==> src/rtl/seq_divider.sv <==
// Signed 8-bit restoring divider: 10-edge latency from the Start sampling edge, held result.
// Optional divide-by-zero detection is built when DIVZERO_DETECT_EN is defined.
module seq_divider (
  input  logic       clk,
  input  logic       Resetn,
  input  logic       Start,
  input  logic [7:0] Dividend,
  input  logic [7:0] Divisor,
  output logic [7:0] Quotient,
  output logic [7:0] Remainder,
`ifdef DIVZERO_DETECT_EN
  output logic       DivZero,
`endif
  output logic       Done
);

  localparam int unsigned W  = 8;
  localparam int unsigned CW = 3;

  typedef enum logic [2:0] {S_IDLE, S_LOAD, S_ITER, S_FIX, S_DONE} state_e;

  state_e          state_q, state_d;
  logic [W-1:0]    dvd_q, dvd_d, dvs_q, dvs_d;
  logic            sn_q, sn_d, sd_q, sd_d;
  logic [W:0]      rem_q, rem_d;
  logic [W-1:0]    acc_q, acc_d, mag_q, mag_d;
  logic [CW-1:0]   cnt_q, cnt_d;
  logic [W-1:0]    quo_q, quo_d, rmd_q, rmd_d;
  logic            done_q, done_d;
  logic            dz_q, dz_d;
  logic [W:0]      sh;

  // State register
  always_ff @(posedge clk or negedge Resetn) begin
    if (!Resetn) state_q <= S_IDLE;
    else         state_q <= state_d;
  end

  // Next-state logic
  always_comb begin
    state_d = state_q;
    case (state_q)
      S_IDLE: if (Start) state_d = S_LOAD;
      S_LOAD: begin
        state_d = S_ITER;
`ifdef DIVZERO_DETECT_EN
        if (dvs_q == '0) state_d = S_DONE;
`endif
      end
      S_ITER: if (cnt_q == CW'(W - 1)) state_d = S_FIX;
      S_FIX:  state_d = S_DONE;
      S_DONE: if (!Start) state_d = S_IDLE;
      default: state_d = S_IDLE;
    endcase
  end

  // Datapath and registered-output next values
  always_comb begin
    dvd_d  = dvd_q;
    dvs_d  = dvs_q;
    sn_d   = sn_q;
    sd_d   = sd_q;
    rem_d  = rem_q;
    acc_d  = acc_q;
    mag_d  = mag_q;
    cnt_d  = cnt_q;
    quo_d  = quo_q;
    rmd_d  = rmd_q;
    dz_d   = dz_q;
    sh     = (W+1)'({rem_q, acc_q[W-1]});
    case (state_q)
      S_IDLE: if (Start) begin
        dvd_d = Dividend;
        dvs_d = Divisor;
        sn_d  = Dividend[W-1];
        sd_d  = Divisor[W-1];
        dz_d  = 1'b0;
      end
      S_LOAD: begin
        // Negating -128 in W bits yields 8'h80, which is the correct unsigned magnitude.
        rem_d = '0;
        acc_d = sn_q ? W'(-dvd_q) : dvd_q;
        mag_d = sd_q ? W'(-dvs_q) : dvs_q;
        cnt_d = '0;
`ifdef DIVZERO_DETECT_EN
        if (dvs_q == '0) begin
          quo_d = '1;
          rmd_d = dvd_q;
          dz_d  = 1'b1;
        end
`endif
      end
      S_ITER: begin
        if (sh >= {1'b0, mag_q}) begin
          rem_d = sh - {1'b0, mag_q};
          acc_d = {acc_q[W-2:0], 1'b1};
        end else begin
          rem_d = sh;
          acc_d = {acc_q[W-2:0], 1'b0};
        end
        cnt_d = CW'(cnt_q + 1'b1);
      end
      S_FIX: begin
        quo_d = (sn_q ^ sd_q) ? W'(-acc_q) : acc_q;
        rmd_d = sn_q ? W'(-rem_q[W-1:0]) : rem_q[W-1:0];
      end
      default: ;
    endcase
    done_d = (state_d == S_DONE);
  end

  always_ff @(posedge clk or negedge Resetn) begin
    if (!Resetn) begin
      dvd_q  <= '0;
      dvs_q  <= '0;
      sn_q   <= 1'b0;
      sd_q   <= 1'b0;
      rem_q  <= '0;
      acc_q  <= '0;
      mag_q  <= '0;
      cnt_q  <= '0;
      quo_q  <= '0;
      rmd_q  <= '0;
      done_q <= 1'b0;
      dz_q   <= 1'b0;
    end else begin
      dvd_q  <= dvd_d;
      dvs_q  <= dvs_d;
      sn_q   <= sn_d;
      sd_q   <= sd_d;
      rem_q  <= rem_d;
      acc_q  <= acc_d;
      mag_q  <= mag_d;
      cnt_q  <= cnt_d;
      quo_q  <= quo_d;
      rmd_q  <= rmd_d;
      done_q <= done_d;
      dz_q   <= dz_d;
    end
  end

  assign Quotient  = quo_q;
  assign Remainder = rmd_q;
  assign Done      = done_q;
`ifdef DIVZERO_DETECT_EN
  assign DivZero   = dz_q;
`else
  logic unused_dz;
  assign unused_dz = dz_q;
`endif

endmodule

==> config.mk <==
export PLATFORM = asap7
export DESIGN_NAME = seq_divider
export DESIGN_NICKNAME = d
export VERILOG_FILES = /design/src/rtl/seq_divider.sv
export SDC_FILE = /design/constraint.sdc
export NUM_CORES = 1
export LEC_CHECK = 0
export BUFFER_PORTS_ARGS = -buffer_cell BUFx2_ASAP7_75t_R
export CORE_UTILIZATION = 55
export CORNER = TC
export DETAILED_ROUTE_END_ITERATION = 6
export GPL_TIMING_DRIVEN = 1
export PLACE_DENSITY = 0.82
export REMOVE_ABC_BUFFERS = 1
export SLEW_MARGIN = 20
export SYNTH_ARGS = -nofsm -noshare
export SYNTH_HDL_FRONTEND = slang
export SYNTH_SLANG_ARGS = --single-unit
==> constraint.sdc <==
# times in ps, capacitances in fF
create_clock -name clk -period 840 [get_ports clk]
set_input_delay 210 -clock clk [delete_from_list [all_inputs] [get_ports clk]]
set_output_delay 210 -clock clk [all_outputs]
set_load 1 [all_outputs]
Word-level counts from Yosys, hierarchy flattened
Index checks and enable logic that the tools add are counted.
- add/subtract/negate cells: 6
- reduce and logical (&&, ||, !) cells: 3
- magnitude comparators: 1
- eq/ne operators: 6
- muxes and demuxes: 13
- bitwise operators: 1
- operators with widths (cell ; number):
    2-to-1 mux 8 bit ; 5
    negator 8 bit ; 4
    one-hot mux 8 bit (2 select lines) ; 2
    one-hot mux 3 bit (5 select lines) ; 1
    == test 3 bit (second input constant) ; 3
    greater-or-equal comparator 9 x 8 -> 1 bit ; 1
    2-to-1 mux 3 bit ; 3
    subtractor 8 bit ; 1
    == test 3 x 2 -> 1 bit (second input constant) ; 2
    one-hot mux 3 bit (2 select lines) ; 1
    adder 3 x 1 -> 3 bit (second input constant) ; 1
    == test 3 x 1 -> 1 bit (second input constant) ; 1
    zero test 3 bit ; 1
    AND reduction 2 bit ; 1
    nonzero test 2 bit ; 1
    2-to-1 mux 1 bit ; 1
    XOR 1 bit ; 1
- register bits: 65
- word-level logic and storage cells: 42

Logic depth before layout (Yosys ltp)
Gate-level depths: netlist of run 1.
- depth in word-level cells: 4
- gate-level depth with buffers: 9
- mapped depth without buffers: 9

Least setup slack after synthesis of run 1
OpenSTA, ideal clock, no wires.
- path kind: in2reg
- start: input Start
- end: register dvd_q[0]
- path slack: 461.3 ps
- library setup time: 19.2 ps
- arrival: 359.5 ps
- stages: 5
- cell sequence: AND3x1 > AND2x2 > BUFx2 > BUFx2 > AO21x1
- cells in the longest elaborated chain, start to end: 1
- RTL lines (item ; RTL line ; text):
    start, declared ; 6 ; input logic Start,
    AND reduction 2 bit (no line) ; n/a ;
    end signal, assigned ; 127 ; dvd_q <= dvd_d;
    end, declared ; 23 ; logic [W-1:0] dvd_q, dvd_d, dvs_q, dvs_d;
Every way passes these cells.
A chain may end at the register's enable or synchronous reset.

Final worst setup path of run 1
- start: register done_q (netlist: Done)
- end: output Done
- RTL lines (item ; RTL line ; text):
    start, declared ; 29 ; logic done_q, done_d;
    start signal, assigned ; 137 ; done_q <= done_d;
    end, declared ; 14 ; output logic Done
No word-level cell between the ends.

==> run_results.csv, run 1 <==
group,metric,value,unit
yosys,synth-async-reset-ratio,100,%
placement,dp.cells,531,
sta,finalCriticalPeriod,415,ps
floorplan,num_rows,36,
placement,hpwl,709,um
yosys,synth_top_cell_by_area,"DFFASRHQNx1",
detailed_routing,first_pass_iters,4,
finish,drive_above_1_share,28.8,%
clock_network,clock_latency,65,ps
sta,post-route-period-util,49.4,%
power,peakVddDrop,2.65,mV
floorplan,die-width,12.0,um
finish,diodes,0,
detailed_routing,viasPerCell,6.62,
finish,final_cells,547,
grt,grt_pass1_wl,1520,um
yosys,ys_top_cells_by_area,"DFFASRHQNx1 (43%), AO21x1 (9.1%), XNOR2x2 (7.3%)",
power,p_leak,39.1,nW
setup_path,path_delay_family,"flip-flops",
finish,area_growth,13.9,%
finish,seqCellArea,23.5,sq um
clock_network,numClockSinks,62,
finish,fillers,487,
sta,slew_violations,0,
power,power_density,9710,nW/um^2
run_status,status,"finished, final reports clean",
detailed_routing,vias,3619,
detailed_routing,drt_iter0_drc,93,
clock_network,numCtsBuffers,9,
detailed_routing,ant_nets,0,
yosys,yosysWarnings,1,
sta,finClkSkew,6.46,ps
grt,gr-total-overflow,0,
setup_path,end_kind,"output port",
clock_network,cts_tree,"done",
detailed_routing,drc,0,
detailed_routing,wl_per_cell,1.64,um
sta,finalHoldViolCount,0,
clock_network,cts_htree_levels,3,
setup_path,crit_type,"reg -> out",
floorplan,dieArea,144,sq um
floorplan,ioPinCount,36,
sta,fmax,2.41,GHz
finish,multiInputGateArea,27.8,sq um
yosys,avgSynthCellArea,0.144,sq um
floorplan,initial_utilization,56.8,%
sta,relSlewSlack,53.6,%
sta,tightest_slew,148,ps
yosys,synthFlopType,"DFFASRHQNx1",
sta,rsz0062_at_grt,"false",
yosys,syn_inst,380,
grt,grt_max_degree,30,
yosys,netlist-cell-type-count,40,
clock_network,clockBufferDepth,2,
clock_network,root_buffer,"BUFx2",
clock_network,clk_pin_slew_worst_paths,35,ps
setup_path,crit_slowest_cell,"DFFASRHQNx1",
placement,gp_congestion,0.615,
sta,whs,55.6,ps
clock_network,cts_setup_buffers,0,
setup_path,cp_cell_sequence,"INVx1 -> BUFx2",
sta,setup_viol,0,
grt,grt_pass1_vias,3456,
floorplan,core_area,96.6,sq um
detailed_routing,wl,895,um
min_path,hold_class,"reg -> reg",
setup_path,critPathMaxStageDelay,84,ps
setup_path,cp.arrival,205,ps
floorplan,dieHeight,12.0,um
setup_path,required,630,ps
sta,tns,0,ps
setup_path,startpoint_type,"register",
grt,grtUsageTotal,7.97,%
power,total_power,607,uW
yosys,synthesis.area,54.9,sq um
setup_path,cp_max_fo,7,
setup_path,critPathBufInv,2,
placement,io_buffers,35,
yosys,synth_top_cell_area_share,42.8,%
yosys,synth-seq-area-share,42.8,%
yosys,synth_seq_cells,62,
finish,num-nets-final,490,
clock_network,ctsResizeCount,0,
run,drv_cap,0,
clock_network,cts-hold-fix-buffers,0,
==> layer usage <==
metal  part of all wire [%]  global-route usage [%]  up-vias  routed length (um)
M7                        0                       0        -                   0
M2                       36                    17.6     1965                 325
M1                        -                       -     1409                   -
M4                      8.9                    1.66       29                  80
M5                      3.7                    3.62        0                  33
M3                       51                    16.2      216                 455
M6                        0                       0        0                   0
==> through the flow <==
step	cell area [sq um]	setup slack [ps]	utilization, %
after floorplan	55.9	457	-
after global placement	60.5	433	62.7
after detailed placement	61.1	428	63.3
after CTS	62.5	423	64.7
after global routing	62.5	415	64.7
final	62.5	425	64.7
==> flip-flops by register name, summed over array words and instances, names as in the netlist, 2 cells and up <==
name and count:
mag_q 8, rem_q 8, cnt_q 3, acc_q 8, Remainder 8, Quotient 8
dvs_q 8, dvd_q 8, state_q 2
==> worst reg2reg max path: cells and delay by family, from the launching register on <==
kind,cells,stage delay (ps)
compound gates,2,56
simple gates,2,162
flops,1,75
buf+inv,2,103
==> area by class of cell <==
class / count / area share [%]
Inverter: 40 / 2.92
Multi-Input combinational cell: 257 / 44.5
Timing Repair Buffer: 38 / 5.06
Sequential cell: 62 / 37.6
Clock inverter: 6 / 0.886
Tie cell: 62 / 4.34
Tap cell: 72 / 3.36
Clock buffer: 10 / 1.33
==> Yosys cell counts (2+ instances only) <==
master / count
OA21x2: 11
XNOR2x1: 3
BUFx4f: 2
INVx2: 3
AOI21x1: 3
XOR2x2: 7
AO32x2: 4
XNOR2x2: 25
AND3x1: 22
DFFASRHQNx1: 62
AO21x1: 57
AOI221x1: 2
OAI22x1: 8
INVx1: 36
OR2x2: 2
OR4x1: 2
AND2x2: 19
BUFx2: 15
OAI21x1: 14
AND4x1: 3
AO221x1: 4
OR3x1: 18
AND5x1: 2
MAJx2: 3
OA222x2: 2
OR4x2: 2
NOR2x1: 25
NAND2x1: 11
BUFx5: 2
==> logic make-up after synthesis <==
| family | share of synthesized area, % |
|---|---|
| AO/OA/AOI/OAI | 21.5 |
| XOR/XNOR | 10.3 |
| adder cells (fa/ha/maj) | 1.09 |
| buffers and inverters | 6.43 |
| flip-flops | 42.8 |
| other | 0.0797 |
| AND/OR/NAND/NOR | 17.7 |
==> worst paths after layout <==
check,from,end,slack [ps],depth (start not counted)
setup / recovery,Done,Done,425,2
hold / removal,cnt_q[2],state_q[0],56,1
setup reg to reg,state_q[0],acc_q[0],438,6
hold reg to reg,cnt_q[2],state_q[0],56,1
max in group asynchronous,Resetn,Remainder[7],591,3
min in group asynchronous,Resetn,dvd_q[3],144,1
==> power by group <==
part	internal [mW]	switching, mW	total [mW]
clock	0.0185	0.0358	0.0543
combinational	0.194	0.160	0.354
sequential	0.139	0.0593	0.199
==> layout by cell type, fill, tap and decap left out, types with 4 or more instances in the layout <==
cell type	synthesis	routed
DFFASRHQNx1	62	62
TIEHIx1	1	62
AO21x1	57	57
BUFx2	15	44
INVx1	36	36
NOR2x1	25	25
XNOR2x2	25	25
AND3x1	22	22
AND2x2	19	19
OR3x1	18	18
OAI21x1	14	14
NAND2x1	11	11
OA21x2	11	11
OAI22x1	8	8
XOR2x2	7	7
AO221x1	4	4
AO32x2	4	4
No activity file was read; power rests on OpenSTA's default activity.
==> run 2: changes to the inputs <==
Settings changed: ABC_AREA set to 1.
Clock period 840 ps to 435 ps, I/O delays scaled along.
==> run_results.csv, run 2 <==
group,metric,value,unit
yosys,syn_inst,449,
detailed_routing,drt_iter0_drc,92,
yosys,synthFlopType,"DFFASRHQNx1",
finish,num-nets-final,566,
grt,use_m4,2.71,%
clock_network,clk_pin_slew_worst_paths,31,ps
grt,grt_max_degree,63,
setup_path,end_kind,"register",
power,power_density,18900,nW/um^2
clock_network,cts_tree,"done",
setup_path,crit_type,"reg -> reg",
sta,setup_viol,0,
finish,diodes,0,
yosys,avgSynthCellArea,0.131,sq um
power,total_power,1.28,mW
floorplan,num_rows,38,
yosys,yosys.cell_count.top_type,"NOR2x1",
detailed_routing,wl_per_cell,1.62,um
yosys,yosysWarnings,1,
clock_network,cts-hold-fix-buffers,0,
run_status,status,"finished, final reports clean",
clock_network,ctsResizeCount,0,
detailed_routing,wl,1010,um
setup_path,cp_max_fo,8,
floorplan,core_area,106,sq um
min_path,hold_start,"Remainder[7]",
finish,layout_commonest_cell,"NOR2x1",
min_path,hold_class,"reg -> reg",
placement,place_ws,103,ps
setup_path,cp.arrival,378,ps
placement,io_buffers,35,
grt,busiest_layer,"M2",
finish,drive_above_1_share,20.0,%
sta,finalHoldViolCount,0,
grt,grt.m3_usage,18.0,%
sta,rsz0062_at_grt,"false",
clock_network,cts_setup_buffers,0,
yosys,synthTopCellsByCount,"NOR2x1 (67), DFFASRHQNx1 (62), INVx1 (59)",
yosys,synth_seq_cells,62,
clock_network,clockBufferDepth,2,
yosys,ys_top_cells_by_area,"DFFASRHQNx1 (40%), NOR2x1 (9.9%), AO21x1 (7.7%)",
setup_path,cp-startpoint,"rem_q[3]",
clock_network,clock_latency,62,ps
sta,fmax,2.98,GHz
sta,relSlewSlack,51.5,%
detailed_routing,first_pass_iters,3,
floorplan,initial_utilization,55.8,%
detailed_routing,ant_nets,0,
yosys,synth-seq-area-share,39.8,%
detailed_routing,viasPerCell,6.29,
power,peakVddDrop,7.48,mV
finish,final_cells,626,
grt,grt_pass1_wl,1700,um
clock_network,numCtsBuffers,9,
floorplan,ioPinCount,36,
detailed_routing,vias,3936,
setup_path,required,477,ps
placement,dp.cells,611,
sta,tns,0,ps
floorplan,die-width,12.4,um
floorplan,dieArea,153,sq um
sta,finalCriticalPeriod,336,ps
finish,fillers,540,
floorplan,dieHeight,12.4,um
setup_path,cp_cell_sequence,"INVx5 -> NOR2x2 -> NOR2x2 -> NAND2x2 -> INVx3 -> AOI21x1 -> INVx2 -> AOI21x1 -> NOR2x1 -> OAI21x1",
yosys,synthesis.area,59.0,sq um
grt,m2_usage,19.3,%
run,drv_cap,0,
detailed_routing,drc,0,
placement,hpwl,801,um
grt,gr-total-overflow,0,
yosys,synth_top_cell_area_share,39.8,%
yosys,netlist-cell-type-count,31,
finish,area_growth,14.1,%
yosys,synth_top_cell_by_area,"DFFASRHQNx1",
clock_network,root_buffer,"BUFx2",
sta,setup_ws,98.9,ps
grt,grt_pass1_vias,3777,
finish,mostFrequentLayoutCells,"NOR2x1 (67), DFFASRHQNx1 (62), TIEHIx1 (62), INVx1 (59), AO21x1 (52)",
sta,finClkSkew,6.26,ps
grt,grtUsageTotal,8.51,%
setup_path,startpoint_type,"register",
power,p_leak,41.0,nW
sta,tightest_slew,155,ps
setup_path,critPathMaxStageDelay,97,ps
sta,slew_violations,0,
setup_path,r2r_start,"rem_q[3]",
setup_path,crit_slowest_cell,"DFFASRHQNx1",
clock_network,numClockSinks,62,
yosys,synth-async-reset-ratio,100,%
clock_network,cts_htree_levels,3,
sta,post-route-period-util,77.3,%
placement,gp_congestion,0.527,
[run 2: kinds of logic after synthesis]
kind of cell | share of synthesized area [%]
other | 0.0741
AO/OA/AOI/OAI | 21.7
XOR/XNOR | 6.52
adder cells (fa/ha/maj) | 0.346
AND/OR/NAND/NOR | 24.2
buffers and inverters | 7.38
flip-flops | 39.8
[run 2: layout make-up]
type / instances / area [sq um] / share of cell area, %
Multi-Input combinational cell: 302 / 31.1 / 46.2
Inverter: 70 / 3.34 / 4.96
Clock buffer: 13 / 1.28 / 1.90
Tap cell: 76 / 2.22 / 3.29
Timing Repair Buffer: 39 / 3.02 / 4.48
Tie cell: 62 / 2.71 / 4.03
Clock inverter: 2 / 0.175 / 0.260
Sequential cell: 62 / 23.5 / 34.9
[run 2: critical path, delay by kind of cell, from the launching register on]
kind / cells / cell delay (ps)
AOI/OAI and AO/OA: 3 / 83
buffers and inverters: 3 / 45
DFF: 1 / 97
and+or+nand+nor: 4 / 87
[run 2: worst paths after layout]
kind,end,slack [ps],depth (start not counted)
hold / removal,Remainder[7],55,1
setup / recovery,rem_q[6],99,10
max in group asynchronous,mag_q[3],323,2
setup reg to reg,rem_q[6],99,10
min in group asynchronous,Quotient[3],57,2
hold reg to reg,Remainder[7],55,1
[run 2: routing by layer]
layer	vias up	routed length, um
M1	1569	-
M2	2150	381
M3	193	533
M4	24	78
M5	0	18
M6	0	0
M7	-	0
[run 2: report_power, final]
part,total (mW),internal (mW),switching [mW]
Combinational,0.803,0.351,0.452
Sequential,0.361,0.268,0.0932
Clock,0.111,0.0501,0.0608
Total,1.28,0.669,0.606
[run 2: metrics by stage]
| step | util, % | hold WS, ps | area, sq um |
|---|---|---|---|
| global placement | 62.3 | 56.4 | 65.9 |
| detailed placement | 62.3 | 57.1 | 65.9 |
| CTS | 63.7 | 55.1 | 67.4 |
| global route | 63.7 | 54.3 | 67.4 |
| finish | 63.7 | 54.7 | 67.4 |
| floorplan | - | 54.8 | 60.7 |
==> run 3: changes to the inputs <==
Clock period 435 ps to 350 ps, I/O delays scaled along.
==> run_results.csv, run 3 (same netlist as run 2, synthesis figures left out) <==
group,metric,value,unit
detailed_routing,viasPerCell,6.43,
setup_path,startpoint_type,"register",
finish,num-nets-final,577,
sta,finClkSkew,7.73,ps
clock_network,ctsResizeCount,0,
clock_network,root_buffer,"BUFx2",
sta,whs,30.3,ps
placement,io_buffers,35,
setup_path,r2r_slack,16,ps
placement,place_ws,20.3,ps
clock_network,clockBufferDepth,2,
floorplan,initial_utilization,55.8,%
run,drv_cap,0,
floorplan,num_rows,38,
finish,area_growth,15.8,%
finish,final_cell_area,68.4,sq um
detailed_routing,vias,4101,
finish,drive_above_1_share,21.7,%
clock_network,cts_tree,"done",
power,total_power,1.62,mW
grt,grtUsageTotal,8.74,%
sta,tightest_slew,152,ps
clock_network,numCtsBuffers,9,
detailed_routing,wl_m3,536,um
grt,grt_max_degree,63,
grt,grt_pass1_vias,3816,
finish,mostFrequentLayoutCells,"NOR2x1 (67), DFFASRHQNx1 (62), TIEHIx1 (62), INVx1 (59), AO21x1 (52)",
detailed_routing,wl_per_cell,1.61,um
detailed_routing,first_pass_iters,2,
detailed_routing,wl_m4,93,um
sta,setup_viol,0,
floorplan,die-width,12.4,um
finish,final_core_util,64.6,%
power,peakVddDrop,9.18,mV
detailed_routing,ant_nets,0,
clock_network,cts-hold-fix-buffers,0,
placement,dpl_cell_area,66.8,sq um
grt,gr-total-overflow,0,
clock_network,clock_latency,65,ps
clock_network,cts_htree_levels,3,
clock_network,clk_pin_slew_worst_paths,35,ps
sta,finalCriticalPeriod,334,ps
run_status,status,"finished, final reports clean",
floorplan,core_area,106,sq um
floorplan,ioPinCount,36,
setup_path,crit_type,"reg -> reg",
finish,diodes,0,
detailed_routing,drt_iter0_drc,34,
sta,slew_violations,0,
min_path,hold_class,"in -> async",
sta,finalHoldViolCount,0,
setup_path,end_kind,"register",
sta,post-route-period-util,95.5,%
placement,gp_congestion,0.543,
clock_network,cts_setup_buffers,0,
setup_path,cp_max_fo,8,
setup_path,cp.arrival,377,ps
clock_network,numClockSinks,62,
floorplan,dieArea,153,sq um
setup_path,required,393,ps
power,p_leak,42.3,nW
sta,fmax,2.99,GHz
sta,setup_ws,15.7,ps
detailed_routing,wl,1030,um
sta,rsz0062_at_grt,"false",
sta,relSlewSlack,52.4,%
detailed_routing,wl_m2,376,um
placement,hpwl,816,um
finish,layout_commonest_cell,"NOR2x1",
detailed_routing,drc,0,
floorplan,dieHeight,12.4,um
power,power_density,23700,nW/um^2
grt,grt_pass1_wl,1740,um
[run 3: layer usage]
layer	global-route usage, %	part of all wire, %
M7	0	0
M6	0	0
M5	1.99	2.1
M4	2.29	9.0
M3	18.6	52
M2	19.8	37
[run 3: area by class of cell]
cell class                      count  area, sq um
Clock inverter                      5        0.481
Sequential cell                    62         23.5
Inverter                           70         3.34
Tap cell                           76         2.22
Tie cell                           62         2.71
Timing Repair Buffer               50         3.92
Multi-Input combinational cell    302         31.1
Fill cell                         542         37.5
Clock buffer                       11         1.06
[run 3: worst paths after layout]
kind,from,end,cells past startpoint
hold reg to reg,Remainder[7],Remainder[7],1
max in group asynchronous,Resetn,dvs_q[7],2
setup / recovery,rem_q[3],rem_q[4],9
hold / removal,Resetn,Quotient[3],2
min in group clk,Dividend[6],dvd_q[6],2
setup reg to reg,rem_q[3],rem_q[4],9
[run 3: critical path: stages (launching register included)]
cell and delay [ps]:
DFFASRHQNx1 98, INVx5 25, NAND2x1 18, NAND2x1 23, NOR2x2 19, NAND2x1 22, OAI21x1 14, AOI21x1 47
NOR2x1 28, OAI21x1 18
[run 3: power breakdown]
group,leakage (nW),internal [mW],switching [mW],total [mW]
Clock,1.82,0.0577,0.0855,0.143
Sequential,10.3,0.332,0.106,0.438
Combinational,30.2,0.456,0.581,1.04
Total,42.3,0.846,0.772,1.62
[run 3: per-stage QoR]
stage               instances  setup TNS, ps
floorplan                 496          -47.3
detailed placement        622              0
finish                    638              0
global route              638              0
global placement          622              0
CTS                       638              0
